## config.mk

```make
export PLATFORM = ihp-sg13g2
export DESIGN_NAME = ic_test_sequencer_flat
export DESIGN_NICKNAME = d
export VERILOG_FILES = /design/src/rtl/ic_test_sequencer_if.sv /design/src/rtl/ic_test_sequencer.sv /design/src/flat_wrapper.sv
export SDC_FILE = /design/constraint.sdc
export NUM_CORES = 1
export LEC_CHECK = 0
export ABC_AREA = 0
export BUFFER_PORTS_ARGS = -buffer_cell sg13g2_buf_2
export CAP_MARGIN = 5
export CORE_AREA = 18 18 213 216
export CTS_CLUSTER_SIZE = 7
export DETAILED_ROUTE_END_ITERATION = 16
export DIE_AREA = 0 0 231 234
export PLACE_DENSITY = 0.46
export SLEW_MARGIN = 15
export SYNTH_ARGS = -nofsm -noshare
export SYNTH_HDL_FRONTEND = slang
export SYNTH_SLANG_ARGS = --single-unit
```

## constraint.sdc

```tcl
create_clock -name iCLK -period 7.25 [get_ports iCLK]
set_input_delay 0 -clock iCLK [delete_from_list [all_inputs] [get_ports iCLK]]
set_output_delay 0 -clock iCLK [all_outputs]
set_load 0.03 [all_outputs]
```

## src/rtl/ic_test_sequencer_if.sv

```systemverilog
// Signal bundle between the IC test sequencer and its surroundings (control, vector ROM, DUT pins).
// err_count exists only when IC_TEST_FULL_SCAN_EN is defined.
interface ic_test_sequencer_if #(
    parameter int PINS   = 14,
    parameter int ADDR_W = 8
);
    logic [31:0]       number;
    logic              icg;
    logic [ADDR_W-1:0] vec_addr;
    logic [3*PINS:0]   vec_data;
    logic [PINS-1:0]   pin_drive;
    logic [PINS-1:0]   pin_oe;
    logic [PINS-1:0]   pin_in;
    logic              busy;
    logic              done;
    logic              pass;
    logic              unknown_ic;
    logic [ADDR_W-1:0] fail_idx;
`ifdef IC_TEST_FULL_SCAN_EN
    logic [ADDR_W-1:0] err_count;
`endif

    modport slave (
        input  number, icg, vec_data, pin_in,
`ifdef IC_TEST_FULL_SCAN_EN
        output err_count,
`endif
        output vec_addr, pin_drive, pin_oe, busy, done, pass, unknown_ic, fail_idx
    );

    modport master (
        output number, icg, vec_data, pin_in,
`ifdef IC_TEST_FULL_SCAN_EN
        input  err_count,
`endif
        input  vec_addr, pin_drive, pin_oe, busy, done, pass, unknown_ic, fail_idx
    );
endinterface

```

## src/rtl/ic_test_sequencer.sv

```systemverilog
// Functional tester for 14-pin logic ICs: maps an IC number to a vector-ROM base and runs the vectors.
// Define IC_TEST_FULL_SCAN_EN to run every vector and count failures instead of stopping at the first.
module ic_test_sequencer #(
    parameter int PINS          = 14,
    parameter int ADDR_W        = 8,
    parameter int SETTLE_CYCLES = 50
) (
    input  logic               iCLK,
    input  logic               iRST,
    ic_test_sequencer_if.slave bus
);
    localparam int CNT_W = (SETTLE_CYCLES > 1) ? $clog2(SETTLE_CYCLES) : 1;
    // DIP supply pins: GND at the middle, VCC at the top; never driven, never compared
    localparam logic [PINS-1:0] PWR_MASK = (PINS'(1) << (PINS/2 - 1)) | (PINS'(1) << (PINS - 1));

    typedef enum logic [2:0] {
        S_IDLE, S_LOOKUP, S_FETCH, S_APPLY, S_SETTLE, S_SAMPLE, S_DONE
    } state_t;

    state_t            state_q, state_d;
    logic              icg_q;
    logic [PINS-1:0]   sync1_q, sync2_q;
    logic [31:0]       number_q, number_d;
    logic [ADDR_W-1:0] vec_addr_q, vec_addr_d;
    logic [ADDR_W-1:0] idx_q, idx_d;
    logic [CNT_W-1:0]  cnt_q, cnt_d;
    logic [PINS-1:0]   expect_q, expect_d;
    logic [PINS-1:0]   mask_q, mask_d;
    logic              last_q, last_d;
    logic [PINS-1:0]   pin_drive_q, pin_drive_d;
    logic [PINS-1:0]   pin_oe_q, pin_oe_d;
    logic              pass_q, pass_d;
    logic              unknown_q, unknown_d;
    logic [ADDR_W-1:0] fail_idx_q, fail_idx_d;
`ifdef IC_TEST_FULL_SCAN_EN
    logic [ADDR_W-1:0] err_q, err_d;
`endif

    logic              start, hit, mismatch, wrap, bad;
    logic [ADDR_W-1:0] base;
    logic [PINS-1:0]   v_drive, v_expect, v_mask;

    assign start    = bus.icg & ~icg_q & (state_q == S_IDLE);
    assign v_drive  = bus.vec_data[PINS-1:0];
    assign v_expect = bus.vec_data[2*PINS-1:PINS];
    assign v_mask   = bus.vec_data[3*PINS-1:2*PINS] & ~PWR_MASK;
    assign mismatch = |((sync2_q ^ expect_q) & mask_q);
    assign wrap     = ~last_q & (vec_addr_q == '1);
    assign bad      = mismatch | wrap;

    always_comb begin
        hit  = 1'b1;
        base = '0;
        case (number_q)
            32'd7400: base = ADDR_W'('h00);
            32'd7402: base = ADDR_W'('h10);
            32'd7404: base = ADDR_W'('h20);
            32'd7408: base = ADDR_W'('h30);
            32'd7432: base = ADDR_W'('h40);
            32'd7486: base = ADDR_W'('h50);
            default:  hit  = 1'b0;
        endcase
    end

    always_comb begin
        state_d     = state_q;
        number_d    = number_q;
        vec_addr_d  = vec_addr_q;
        idx_d       = idx_q;
        cnt_d       = cnt_q;
        expect_d    = expect_q;
        mask_d      = mask_q;
        last_d      = last_q;
        pin_drive_d = pin_drive_q;
        pin_oe_d    = pin_oe_q;
        pass_d      = pass_q;
        unknown_d   = unknown_q;
        fail_idx_d  = fail_idx_q;
`ifdef IC_TEST_FULL_SCAN_EN
        err_d       = err_q;
`endif
        case (state_q)
            S_IDLE: begin
                pin_oe_d    = '0;
                pin_drive_d = '0;
                if (start) begin
                    number_d   = bus.number;
                    pass_d     = 1'b0;
                    unknown_d  = 1'b0;
                    fail_idx_d = '0;
`ifdef IC_TEST_FULL_SCAN_EN
                    err_d      = '0;
`endif
                    state_d    = S_LOOKUP;
                end
            end
            S_LOOKUP: begin
                if (!hit) begin
                    unknown_d = 1'b1;
                    pass_d    = 1'b0;
                    state_d   = S_DONE;
                end else begin
                    vec_addr_d = base;
                    idx_d      = '0;
                    state_d    = S_FETCH;
                end
            end
            S_FETCH: state_d = S_APPLY;
            S_APPLY: begin
                expect_d    = v_expect;
                mask_d      = v_mask;
                last_d      = bus.vec_data[3*PINS];
                pin_drive_d = v_drive & ~v_mask & ~PWR_MASK;
                pin_oe_d    = ~v_mask & ~PWR_MASK;
                cnt_d       = CNT_W'(SETTLE_CYCLES - 1);
                state_d     = S_SETTLE;
            end
            S_SETTLE: begin
                if (cnt_q == '0) state_d = S_SAMPLE;
                else             cnt_d   = cnt_q - CNT_W'(1);
            end
            S_SAMPLE: begin
`ifdef IC_TEST_FULL_SCAN_EN
                // Keep running after a failure; only the first one sets fail_idx
                if (bad) begin
                    err_d = err_q + ADDR_W'(1);
                    if (err_q == '0) fail_idx_d = idx_q;
                end
                if (last_q || wrap) begin
                    pass_d  = ~bad & (err_q == '0);
                    state_d = S_DONE;
                end else begin
                    idx_d      = idx_q + ADDR_W'(1);
                    vec_addr_d = vec_addr_q + ADDR_W'(1);
                    state_d    = S_FETCH;
                end
`else
                if (bad) begin
                    fail_idx_d = idx_q;
                    pass_d     = 1'b0;
                    state_d    = S_DONE;
                end else if (last_q) begin
                    pass_d  = 1'b1;
                    state_d = S_DONE;
                end else begin
                    idx_d      = idx_q + ADDR_W'(1);
                    vec_addr_d = vec_addr_q + ADDR_W'(1);
                    state_d    = S_FETCH;
                end
`endif
                if (state_d == S_DONE) begin
                    pin_oe_d    = '0;
                    pin_drive_d = '0;
                end
            end
            S_DONE: begin
                pin_oe_d    = '0;
                pin_drive_d = '0;
                state_d     = S_IDLE;
            end
            default: state_d = S_IDLE;
        endcase
    end

    always_ff @(posedge iCLK or posedge iRST) begin
        if (iRST) begin
            state_q     <= S_IDLE;
            icg_q       <= 1'b0;
            sync1_q     <= '0;
            sync2_q     <= '0;
            number_q    <= '0;
            vec_addr_q  <= '0;
            idx_q       <= '0;
            cnt_q       <= '0;
            expect_q    <= '0;
            mask_q      <= '0;
            last_q      <= 1'b0;
            pin_drive_q <= '0;
            pin_oe_q    <= '0;
            pass_q      <= 1'b0;
            unknown_q   <= 1'b0;
            fail_idx_q  <= '0;
`ifdef IC_TEST_FULL_SCAN_EN
            err_q       <= '0;
`endif
        end else begin
            state_q     <= state_d;
            icg_q       <= bus.icg;
            sync1_q     <= bus.pin_in;
            sync2_q     <= sync1_q;
            number_q    <= number_d;
            vec_addr_q  <= vec_addr_d;
            idx_q       <= idx_d;
            cnt_q       <= cnt_d;
            expect_q    <= expect_d;
            mask_q      <= mask_d;
            last_q      <= last_d;
            pin_drive_q <= pin_drive_d;
            pin_oe_q    <= pin_oe_d;
            pass_q      <= pass_d;
            unknown_q   <= unknown_d;
            fail_idx_q  <= fail_idx_d;
`ifdef IC_TEST_FULL_SCAN_EN
            err_q       <= err_d;
`endif
        end
    end

    assign bus.vec_addr   = vec_addr_q;
    assign bus.pin_drive  = pin_drive_q;
    assign bus.pin_oe     = pin_oe_q;
    assign bus.busy       = (state_q != S_IDLE);
    assign bus.done       = (state_q == S_DONE);
    assign bus.pass       = pass_q;
    assign bus.unknown_ic = unknown_q;
    assign bus.fail_idx   = fail_idx_q;
`ifdef IC_TEST_FULL_SCAN_EN
    assign bus.err_count  = err_q;
`endif
endmodule
```

## src/flat_wrapper.sv

```systemverilog
// flat-port wrapper written by rule: the top's interface ports become plain ports
module ic_test_sequencer_flat 
#(
    parameter int PINS          = 14,
    parameter int ADDR_W        = 8,
    parameter int SETTLE_CYCLES = 50
)
  (iCLK, iRST, bus_number, bus_icg, bus_vec_data, bus_pin_in, bus_vec_addr, bus_pin_drive, bus_pin_oe, bus_busy, bus_done, bus_pass, bus_unknown_ic, bus_fail_idx);
  ic_test_sequencer_if #(.PINS(PINS), .ADDR_W(ADDR_W)) bus_i ();
  input  logic iCLK;
  input  logic iRST;
  input wire logic [$bits(bus_i.number)-1:0] bus_number;
  input wire logic [$bits(bus_i.icg)-1:0] bus_icg;
  input wire logic [$bits(bus_i.vec_data)-1:0] bus_vec_data;
  input wire logic [$bits(bus_i.pin_in)-1:0] bus_pin_in;
  output wire logic [$bits(bus_i.vec_addr)-1:0] bus_vec_addr;
  output wire logic [$bits(bus_i.pin_drive)-1:0] bus_pin_drive;
  output wire logic [$bits(bus_i.pin_oe)-1:0] bus_pin_oe;
  output wire logic [$bits(bus_i.busy)-1:0] bus_busy;
  output wire logic [$bits(bus_i.done)-1:0] bus_done;
  output wire logic [$bits(bus_i.pass)-1:0] bus_pass;
  output wire logic [$bits(bus_i.unknown_ic)-1:0] bus_unknown_ic;
  output wire logic [$bits(bus_i.fail_idx)-1:0] bus_fail_idx;
  assign bus_i.number = bus_number;
  assign bus_i.icg = bus_icg;
  assign bus_i.vec_data = bus_vec_data;
  assign bus_i.pin_in = bus_pin_in;
  assign bus_vec_addr = bus_i.vec_addr;
  assign bus_pin_drive = bus_i.pin_drive;
  assign bus_pin_oe = bus_i.pin_oe;
  assign bus_busy = bus_i.busy;
  assign bus_done = bus_i.done;
  assign bus_pass = bus_i.pass;
  assign bus_unknown_ic = bus_i.unknown_ic;
  assign bus_fail_idx = bus_i.fail_idx;
  ic_test_sequencer #(.PINS(PINS), .ADDR_W(ADDR_W), .SETTLE_CYCLES(SETTLE_CYCLES)) u_core (.iCLK(iCLK), .iRST(iRST), .bus(bus_i));
endmodule
```

==> metrics.yaml, run 1 <==
drc: 0
p_switching_uw: 650
startpoint_type: "flip-flop"
final_cells: 800
power_density_nw_per_um2: 193
routedWlPerCell_um: 29.2
grt_pass1_wl_um: 36100
clock_path_buffers: 3
htree_num_levels: 5
ys_seq_elements: 141
synthesis.area_um2: 11300
core_um2: 38200
viasPerCell: 5.82
drt_iter0_markers: 158
required_ns: 7.49
tns_ns: 0
cts.sinks: 141
crit_top_cell: "nand4_1"
insertion_delay_ns: 0.37
reg2reg_slack_ns: 5.36
maxCapViolCount: 0
dp_cells: 654
dr_wl_metal4_um: 317
clockRootBuffer: "buf_8"
dp_hpwl_um: 17400
io_buffer_count: 127
crit_path_top_delay_cell: "nor4_1"
ys_top_cells_by_area: "dfrbpq_1 61%, mux2_1 11%, a21o_1 3.5%"
rsz0062_at_grt: "false"
ys.flop_type: "dfrbpq_1"
wl_um: 23400
ys_seq_area_frac: 0.614
drtAntennaViolNets: 0
rows: 52
power_leakage_nw: 1560
setup-violations-final: 0
p_comb_frac: 0.181
swShare: 0.222
internal_power_mw: 2.28
synth_top_area_cell: "dfrbpq_1"
period_share: 0.260
finalHoldViolations: 0
max_stage_delay_ns: 0.48
grt_usage: 0.0580
drv_fanout: 1
wl_metal3_um: 10900
seq_area_um2: 6910
endpoint_kind: "flip-flop"
vdd_ir_drop_max_v: 0.00267
worstPathCellList: "xor2_1 -> a22oi_1 -> nand4_1 -> nor4_1 -> buf_1 -> nand4_1 -> o21ai_1"
die_height_um: 234
num-nets-final: 881
skew_ns: 0.0126
violations: "fanout limit"
io_pins: 140
drive_gt1_frac: 0.230
pwr-share-clk: 0.322
power_frac_seq: 0.497
overflow: 0
area_growth_syn_to_layout_pct: 35.1
die_area_um2: 54100
crit_type: "reg -> reg"
ys_types: 35
place_congestion: 0.575
synthCells: 516
syn_area_per_cell_um2: 21.8
fillers: 2297
antenna_found_initial: 0
ys_warn_count: 1
finalMaxSlewViolations: 0
cp_max_fo: 7
path_clk_slew_ns: 0.03
worst_pin_slew_ns: 0.490
slew_headroom: 0.805
die-width_um: 231
grt_max_degree: 17
cts_buffers: 49
antenna_cells: 0
status: "finished with violations"
n_tap_cell: 0
wl_metal2_um: 12200
cts_tree: "done"
layout_min_cycle_time_ns: 1.89
multiInputGateArea_um2: 3730
fmax_mhz: 530
synth_top_area_frac: 0.614
vias: 4652
cp_data_arrival_time_ns: 2.12
drtPass1Iterations: 4
hp-class: "in -> reg"
start_util: 0.295
grt_pass1_vias: 5202
==> worst paths after layout <==
check | cells past startpoint | startpoint | to
setup / recovery | 7 | u_core.expect_q[0] | u_core.bus.vec_addr[2]
hold / removal | 2 | bus_pin_in[3] | u_core.sync1_q[3]
setup reg to reg | 7 | u_core.expect_q[0] | u_core.bus.vec_addr[2]
hold reg to reg | 0 | u_core.sync1_q[2] | u_core.sync2_q[2]
max in group asynchronous | 8 | iRST | u_core.bus.fail_idx[0]
min in group asynchronous | 3 | iRST | u_core.sync1_q[1]
==> logic make-up (layout without fill, tap and decap cells) <==
| kind of cell | count (synthesis) | after routing | synth area share |
|---|---|---|---|
| simple gates | 135 | 135 | 0.109 |
| xor+xnor | 13 | 13 | 0.0168 |
| other cells | 1 | 4 | 0.000645 |
| buf+inv | 59 | 340 | 0.0542 |
| mux | 68 | 68 | 0.110 |
| compound gates | 99 | 99 | 0.0957 |
| flops | 141 | 141 | 0.614 |
==> layout by cell type, fill, tap and decap left out, types with 9 or more instances in the layout <==
cell / n
nand3_1: 9
buf_16: 16
dlygate4sd3_1: 84
nor2_1: 33
and2_1: 27
nand2_1: 16
dfrbpq_1: 141
xor2_1: 13
a22oi_1: 19
buf_1: 43
buf_8: 33
o21ai_1: 32
buf_2: 127
inv_1: 36
a21oi_1: 11
a21o_1: 31
mux2_1: 67
==> final cells by class <==
type                    count  area share
multi-input cells         315       0.245
repair buffers            254       0.186
clock buffers              49      0.0989
flip-flops and latches    141       0.454
tie cells                   4     0.00191
clock inverters            13     0.00465
inverters                  24     0.00871
==> worst max-delay path: cells and delay by family, from the launching register on <==
| kind | cells | cell delay [ns] |
|---|---|---|
| xor gates and xnor gates | 1 | 0.11 |
| and+or+nand+nor | 3 | 1.03 |
| buffers and inverters | 1 | 0.25 |
| AOI/OAI and AO/OA | 2 | 0.17 |
| DFF | 1 | 0.19 |
==> synth_stat cells (2+ instances only) <==
master	instances
buf_1	13
buf_2	5
nand2b_1	4
and2_1	27
and4_2	2
nand4_1	8
nand3b_1	2
inv_1	23
buf_8	10
or2_1	3
or4_1	4
a21oi_2	2
xor2_1	13
dfrbpq_1	141
buf_4	7
o21ai_1	32
a22oi_1	19
nor4_1	8
nand2_1	16
nor2_1	33
a21oi_1	11
nand3_1	9
nor3_1	6
or3_1	2
a221oi_1	4
a21o_1	31
mux2_1	67
nor2b_1	7
==> power by group through the flow <==
| stage | combinational [mW] | clock [mW] | sequential, mW |
|---|---|---|---|
| finish | 0.531 | 0.944 | 1.46 |
| global route | 0.584 | 0.998 | 1.48 |
| CTS | 0.536 | 0.955 | 1.46 |
| detailed placement | 0.504 | 0 | 1.47 |
| global placement | 0.497 | 0 | 1.46 |
| floorplan | 0.393 | 0 | 1.47 |
==> per-stage QoR <==
stage               instance area, µm²   util  power [mW]  setup WS (ns)  hold slack (ns)
floorplan                        11300      -        1.86           4.64           0.0322
global placement                 12300  0.321        1.96           5.37           0.0919
detailed placement               12300  0.321        1.97           5.35           0.0911
CTS                              15200  0.398        2.95           5.33           0.0654
global route                     15200  0.398        3.06           5.14           0.0697
finish                           15200  0.398        2.93           5.36           0.0951
==> repair_timing <==
item / 4_1_cts / 5_1_grt
setup buffers: 0 / 0
endpoints found under the setup margin: 0 / 0
gates resized for setup: 0 / 0
hold endpoints to repair: 97 / 0
hold buffers: 84 / 0
==> registers in the layout (all words and copies together), names as in the netlist <==
signal and count:
u_core.number_q 32, u_core.bus.unknown_ic 1, u_core.state_q 3, u_core.bus.fail_idx 8, u_core.mask_q 12, u_core.last_q 1, u_core.bus.pin_drive 12, u_core.sync1_q 12
u_core.bus.pin_oe 12, u_core.bus.pass 1, u_core.icg_q 1, u_core.sync2_q 12, u_core.idx_q 8, u_core.expect_q 12, u_core.bus.vec_addr 8, u_core.cnt_q 6
==> routing by layer <==
metal,part of all wire,vias up,track usage
Metal5,0,-,0
Metal4,0.014,0,0.000732
Metal3,0.47,59,0.0960
Metal2,0.52,2126,0.140
Metal1,-,2467,-
Power figures use the tool's default switching activity.
==> run 2: changes to the inputs <==
--- a/config.mk
+++ b/config.mk
@@ -5,13 +5,13 @@
 export SDC_FILE = /design/constraint.sdc
 export NUM_CORES = 1
 export LEC_CHECK = 0
-export ABC_AREA = 0
+export ABC_AREA = 1
 export BUFFER_PORTS_ARGS = -buffer_cell sg13g2_buf_2
 export CAP_MARGIN = 5
-export CORE_AREA = 18 18 213 216
+export CORE_AREA = 18 18 212 215
 export CTS_CLUSTER_SIZE = 7
 export DETAILED_ROUTE_END_ITERATION = 16
-export DIE_AREA = 0 0 231 234
+export DIE_AREA = 0 0 230 233
 export PLACE_DENSITY = 0.46
 export SLEW_MARGIN = 15
 export SYNTH_ARGS = -nofsm -noshare
==> constraint.sdc (replaced) <==
create_clock -name iCLK -period 2 [get_ports iCLK]
set_input_delay 0 -clock iCLK [delete_from_list [all_inputs] [get_ports iCLK]]
set_output_delay 0 -clock iCLK [all_outputs]
set_load 0.03 [all_outputs]
==> metrics.yaml, run 2 <==
place_congestion: 0.572
worstSetupStartpoint: "u_core.state_q[1]"
worstPathCellList: "inv_1 -> nor2_1 -> nand2_1 -> buf_1 -> buf_1 -> nor2_1 -> nand2_1 -> dlygate4sd3_1 -> o21ai_1"
grt_max_degree: 17
drv_fanout: 1
dp_hpwl_um: 17700
cts_buffers: 49
endpoint_kind: "flip-flop"
drtAntennaViolNets: 0
postCtsSetupRepairBufs: 0
overflow: 0
maxCapViolCount: 0
ys_warn_count: 1
crit_type: "reg -> reg"
fillers: 2229
grt_pass1_wl_um: 36900
rows: 51
largest_reg_flops: 32
drive_gt1_frac: 0.206
final_common_cell: "dfrbpq_1"
die_area_um2: 53600
fin_area_um2: 15600
area_growth_syn_to_layout_pct: 40.0
io_buffer_count: 127
netlist_top_cells_count: "141 x dfrbpq_1, 106 x nand2_1, 74 x nor2_1"
p_switching_mw: 2.50
postCtsResizedCells: 0
power_frac_seq: 0.492
ys_top_cells_by_area: "dfrbpq_1 62%, nand2_1 6.9%, mux2_1 5.1%"
cp_data_arrival_time_ns: 1.98
startpoint_type: "flip-flop"
htree_num_levels: 5
n_tap_cell: 0
worst-r2r-cell-count: 9
cts_hold_buf: 95
rr_startpoint: "u_core.state_q[1]"
ys_types: 28
insertion_delay_ns: 0.37
start_util: 0.298
vdd_ir_drop_max_v: 0.00661
multiInputGateArea_um2: 3590
routedWlPerCell_um: 25.1
hp-class: "in -> reg"
antenna_found_initial: 0
viasPerCell: 5.28
tns_ns: 0
grt_pass1_vias: 5543
crit_family: "buffers and inverters"
path_clk_slew_ns: 0.02
layout_min_cycle_time_ns: 1.75
vias: 4966
cp_max_fo: 8
core_um2: 37300
synth_top_area_cell: "dfrbpq_1"
slew_headroom: 0.828
skew_ns: 0.00605
max_stage_delay_ns: 0.39
setup-violations-final: 0
io_pins: 140
ys_seq_elements: 141
reg2reg_slack_ns: 0.25
crit_path_end: "u_core.bus.pin_drive[7]"
synthesis.area_um2: 11100
final_cell_mix: "141 x dfrbpq_1, 133 x buf_2, 106 x nand2_1"
required_ns: 2.23
seq_area_um2: 6910
place_ws_ns: 0.322
crit_buf_inv: 4
top_register: "u_core.number_q"
synth_top_area_frac: 0.621
r2r-end: "u_core.bus.pin_drive[7]"
finalMaxSlewViolations: 0
drtPass1Iterations: 4
timing.hold.ws_ns: 0.0987
fmax_mhz: 572
period_share: 0.875
p_comb_frac: 0.193
drt_iter0_markers: 134
grt_usage: 0.0595
internal_power_mw: 8.26
finalHoldViolations: 0
num-nets-final: 1021
synthCells: 630
syn_area_per_cell_um2: 17.7
crit_cells: 9
wl_um: 23600
violations: "fanout limit"
final_core_util: 0.417
swShare: 0.232
die_height_um: 233
die-width_um: 230
clockRootBuffer: "buf_8"
ys.flop_type: "dfrbpq_1"
power_leakage_nw: 1480
ys_seq_area_frac: 0.621
crit_path_top_delay_cell: "dlygate4sd3_1"
clock_path_buffers: 3
yosysMostFrequentCell: "dfrbpq_1"
worst_pin_slew_ns: 0.432
rsz0062_at_grt: "false"
place_area_um2: 12400
pwr-share-clk: 0.315
cts_tree: "done"
fin_ws_ns: 0.251
power_density_nw_per_um2: 692
drc: 0
antenna_cells: 0
status: "finished with violations"
cts.sinks: 141
-- run 2: cell types whose count changed after synthesis, moves of 27 or more --
cell | before | now
nand3_1 | 9 | 51
mux2_1 | 67 | 31
nand2_1 | 16 | 106
inv_1 | 23 | 73
and2_1 | 27 | 0
nor2_1 | 33 | 74
-- run 2: cells by family (layout without fill, tap and decap cells) --
family | after synthesis | in the layout | share of synthesized area
AO/OA/AOI/OAI | 72 | 72 | 0.0610
XOR/XNOR | 6 | 6 | 0.00783
buffers and inverters | 97 | 404 | 0.0560
flip-flops | 141 | 141 | 0.621
multiplexers | 31 | 31 | 0.0506
other | 1 | 4 | 0.000653
AND/OR/NAND/NOR | 282 | 282 | 0.203
-- run 2: power by group through the flow --
| stage | registers (mW) | clock network, mW | logic (mW) |
|---|---|---|---|
| 2_1_floorplan | 5.44 | 0 | 1.23 |
| 3_3_place_gp | 5.32 | 0 | 1.96 |
| 3_5_place_dp | 5.34 | 0 | 1.99 |
| 4_1_cts | 5.31 | 3.44 | 2.11 |
| 5_1_grt | 5.37 | 3.60 | 2.33 |
| 6_report | 5.30 | 3.39 | 2.08 |
-- run 2: layer usage --
| layer | track usage | wire, µm | up-vias |
|---|---|---|---|
| Metal5 | 0 | 0 | - |
| Metal4 | 0 | 181 | 0 |
| Metal3 | 0.0993 | 10400 | 23 |
| Metal2 | 0.142 | 13000 | 2194 |
| Metal1 | - | - | 2749 |
-- run 2: through the flow --
stage / cells / total power, mW
after global placement: 783 / 7.28
after CTS: 940 / 10.9
after global routing: 940 / 11.3
final: 940 / 10.8
after floorplan: 633 / 6.68
after detailed placement: 783 / 7.32
-- run 2: worst reg2reg max path, stage by stage, from the launching register on --
cell and delay (ns):
dfrbpq_1 0.19, inv_1 0.06, nor2_1 0.10, nand2_1 0.23, buf_1 0.20, buf_1 0.17, nor2_1 0.16, nand2_1 0.07
dlygate4sd3_1 0.39, o21ai_1 0.04
-- run 2: cell type report --
type	instances	share of cell area
flip-flops and latches	141	0.444
clock buffers	49	0.0966
clock inverters	13	0.00455
tie cells	4	0.00187
multi-input cells	391	0.230
inverters	73	0.0256
repair buffers	269	0.197
-- run 2: how the worst min path moves through the flow --
stage | from | end | slack, ns | cells past startpoint
final | bus_pin_in[5] | u_core.sync1_q[5] | 0.1 | 2
after global routing | bus_pin_in[3] | u_core.sync1_q[3] | 0.06 | 2
after CTS | bus_pin_in[5] | u_core.sync1_q[5] | 0.07 | 2
after detailed placement | bus_pin_in[5] | u_core.sync1_q[5] | 0.09 | 1
after global placement | bus_pin_in[1] | u_core.sync1_q[1] | 0.09 | 1
after floorplan | bus_icg | u_core.icg_q | 0.03 | 0
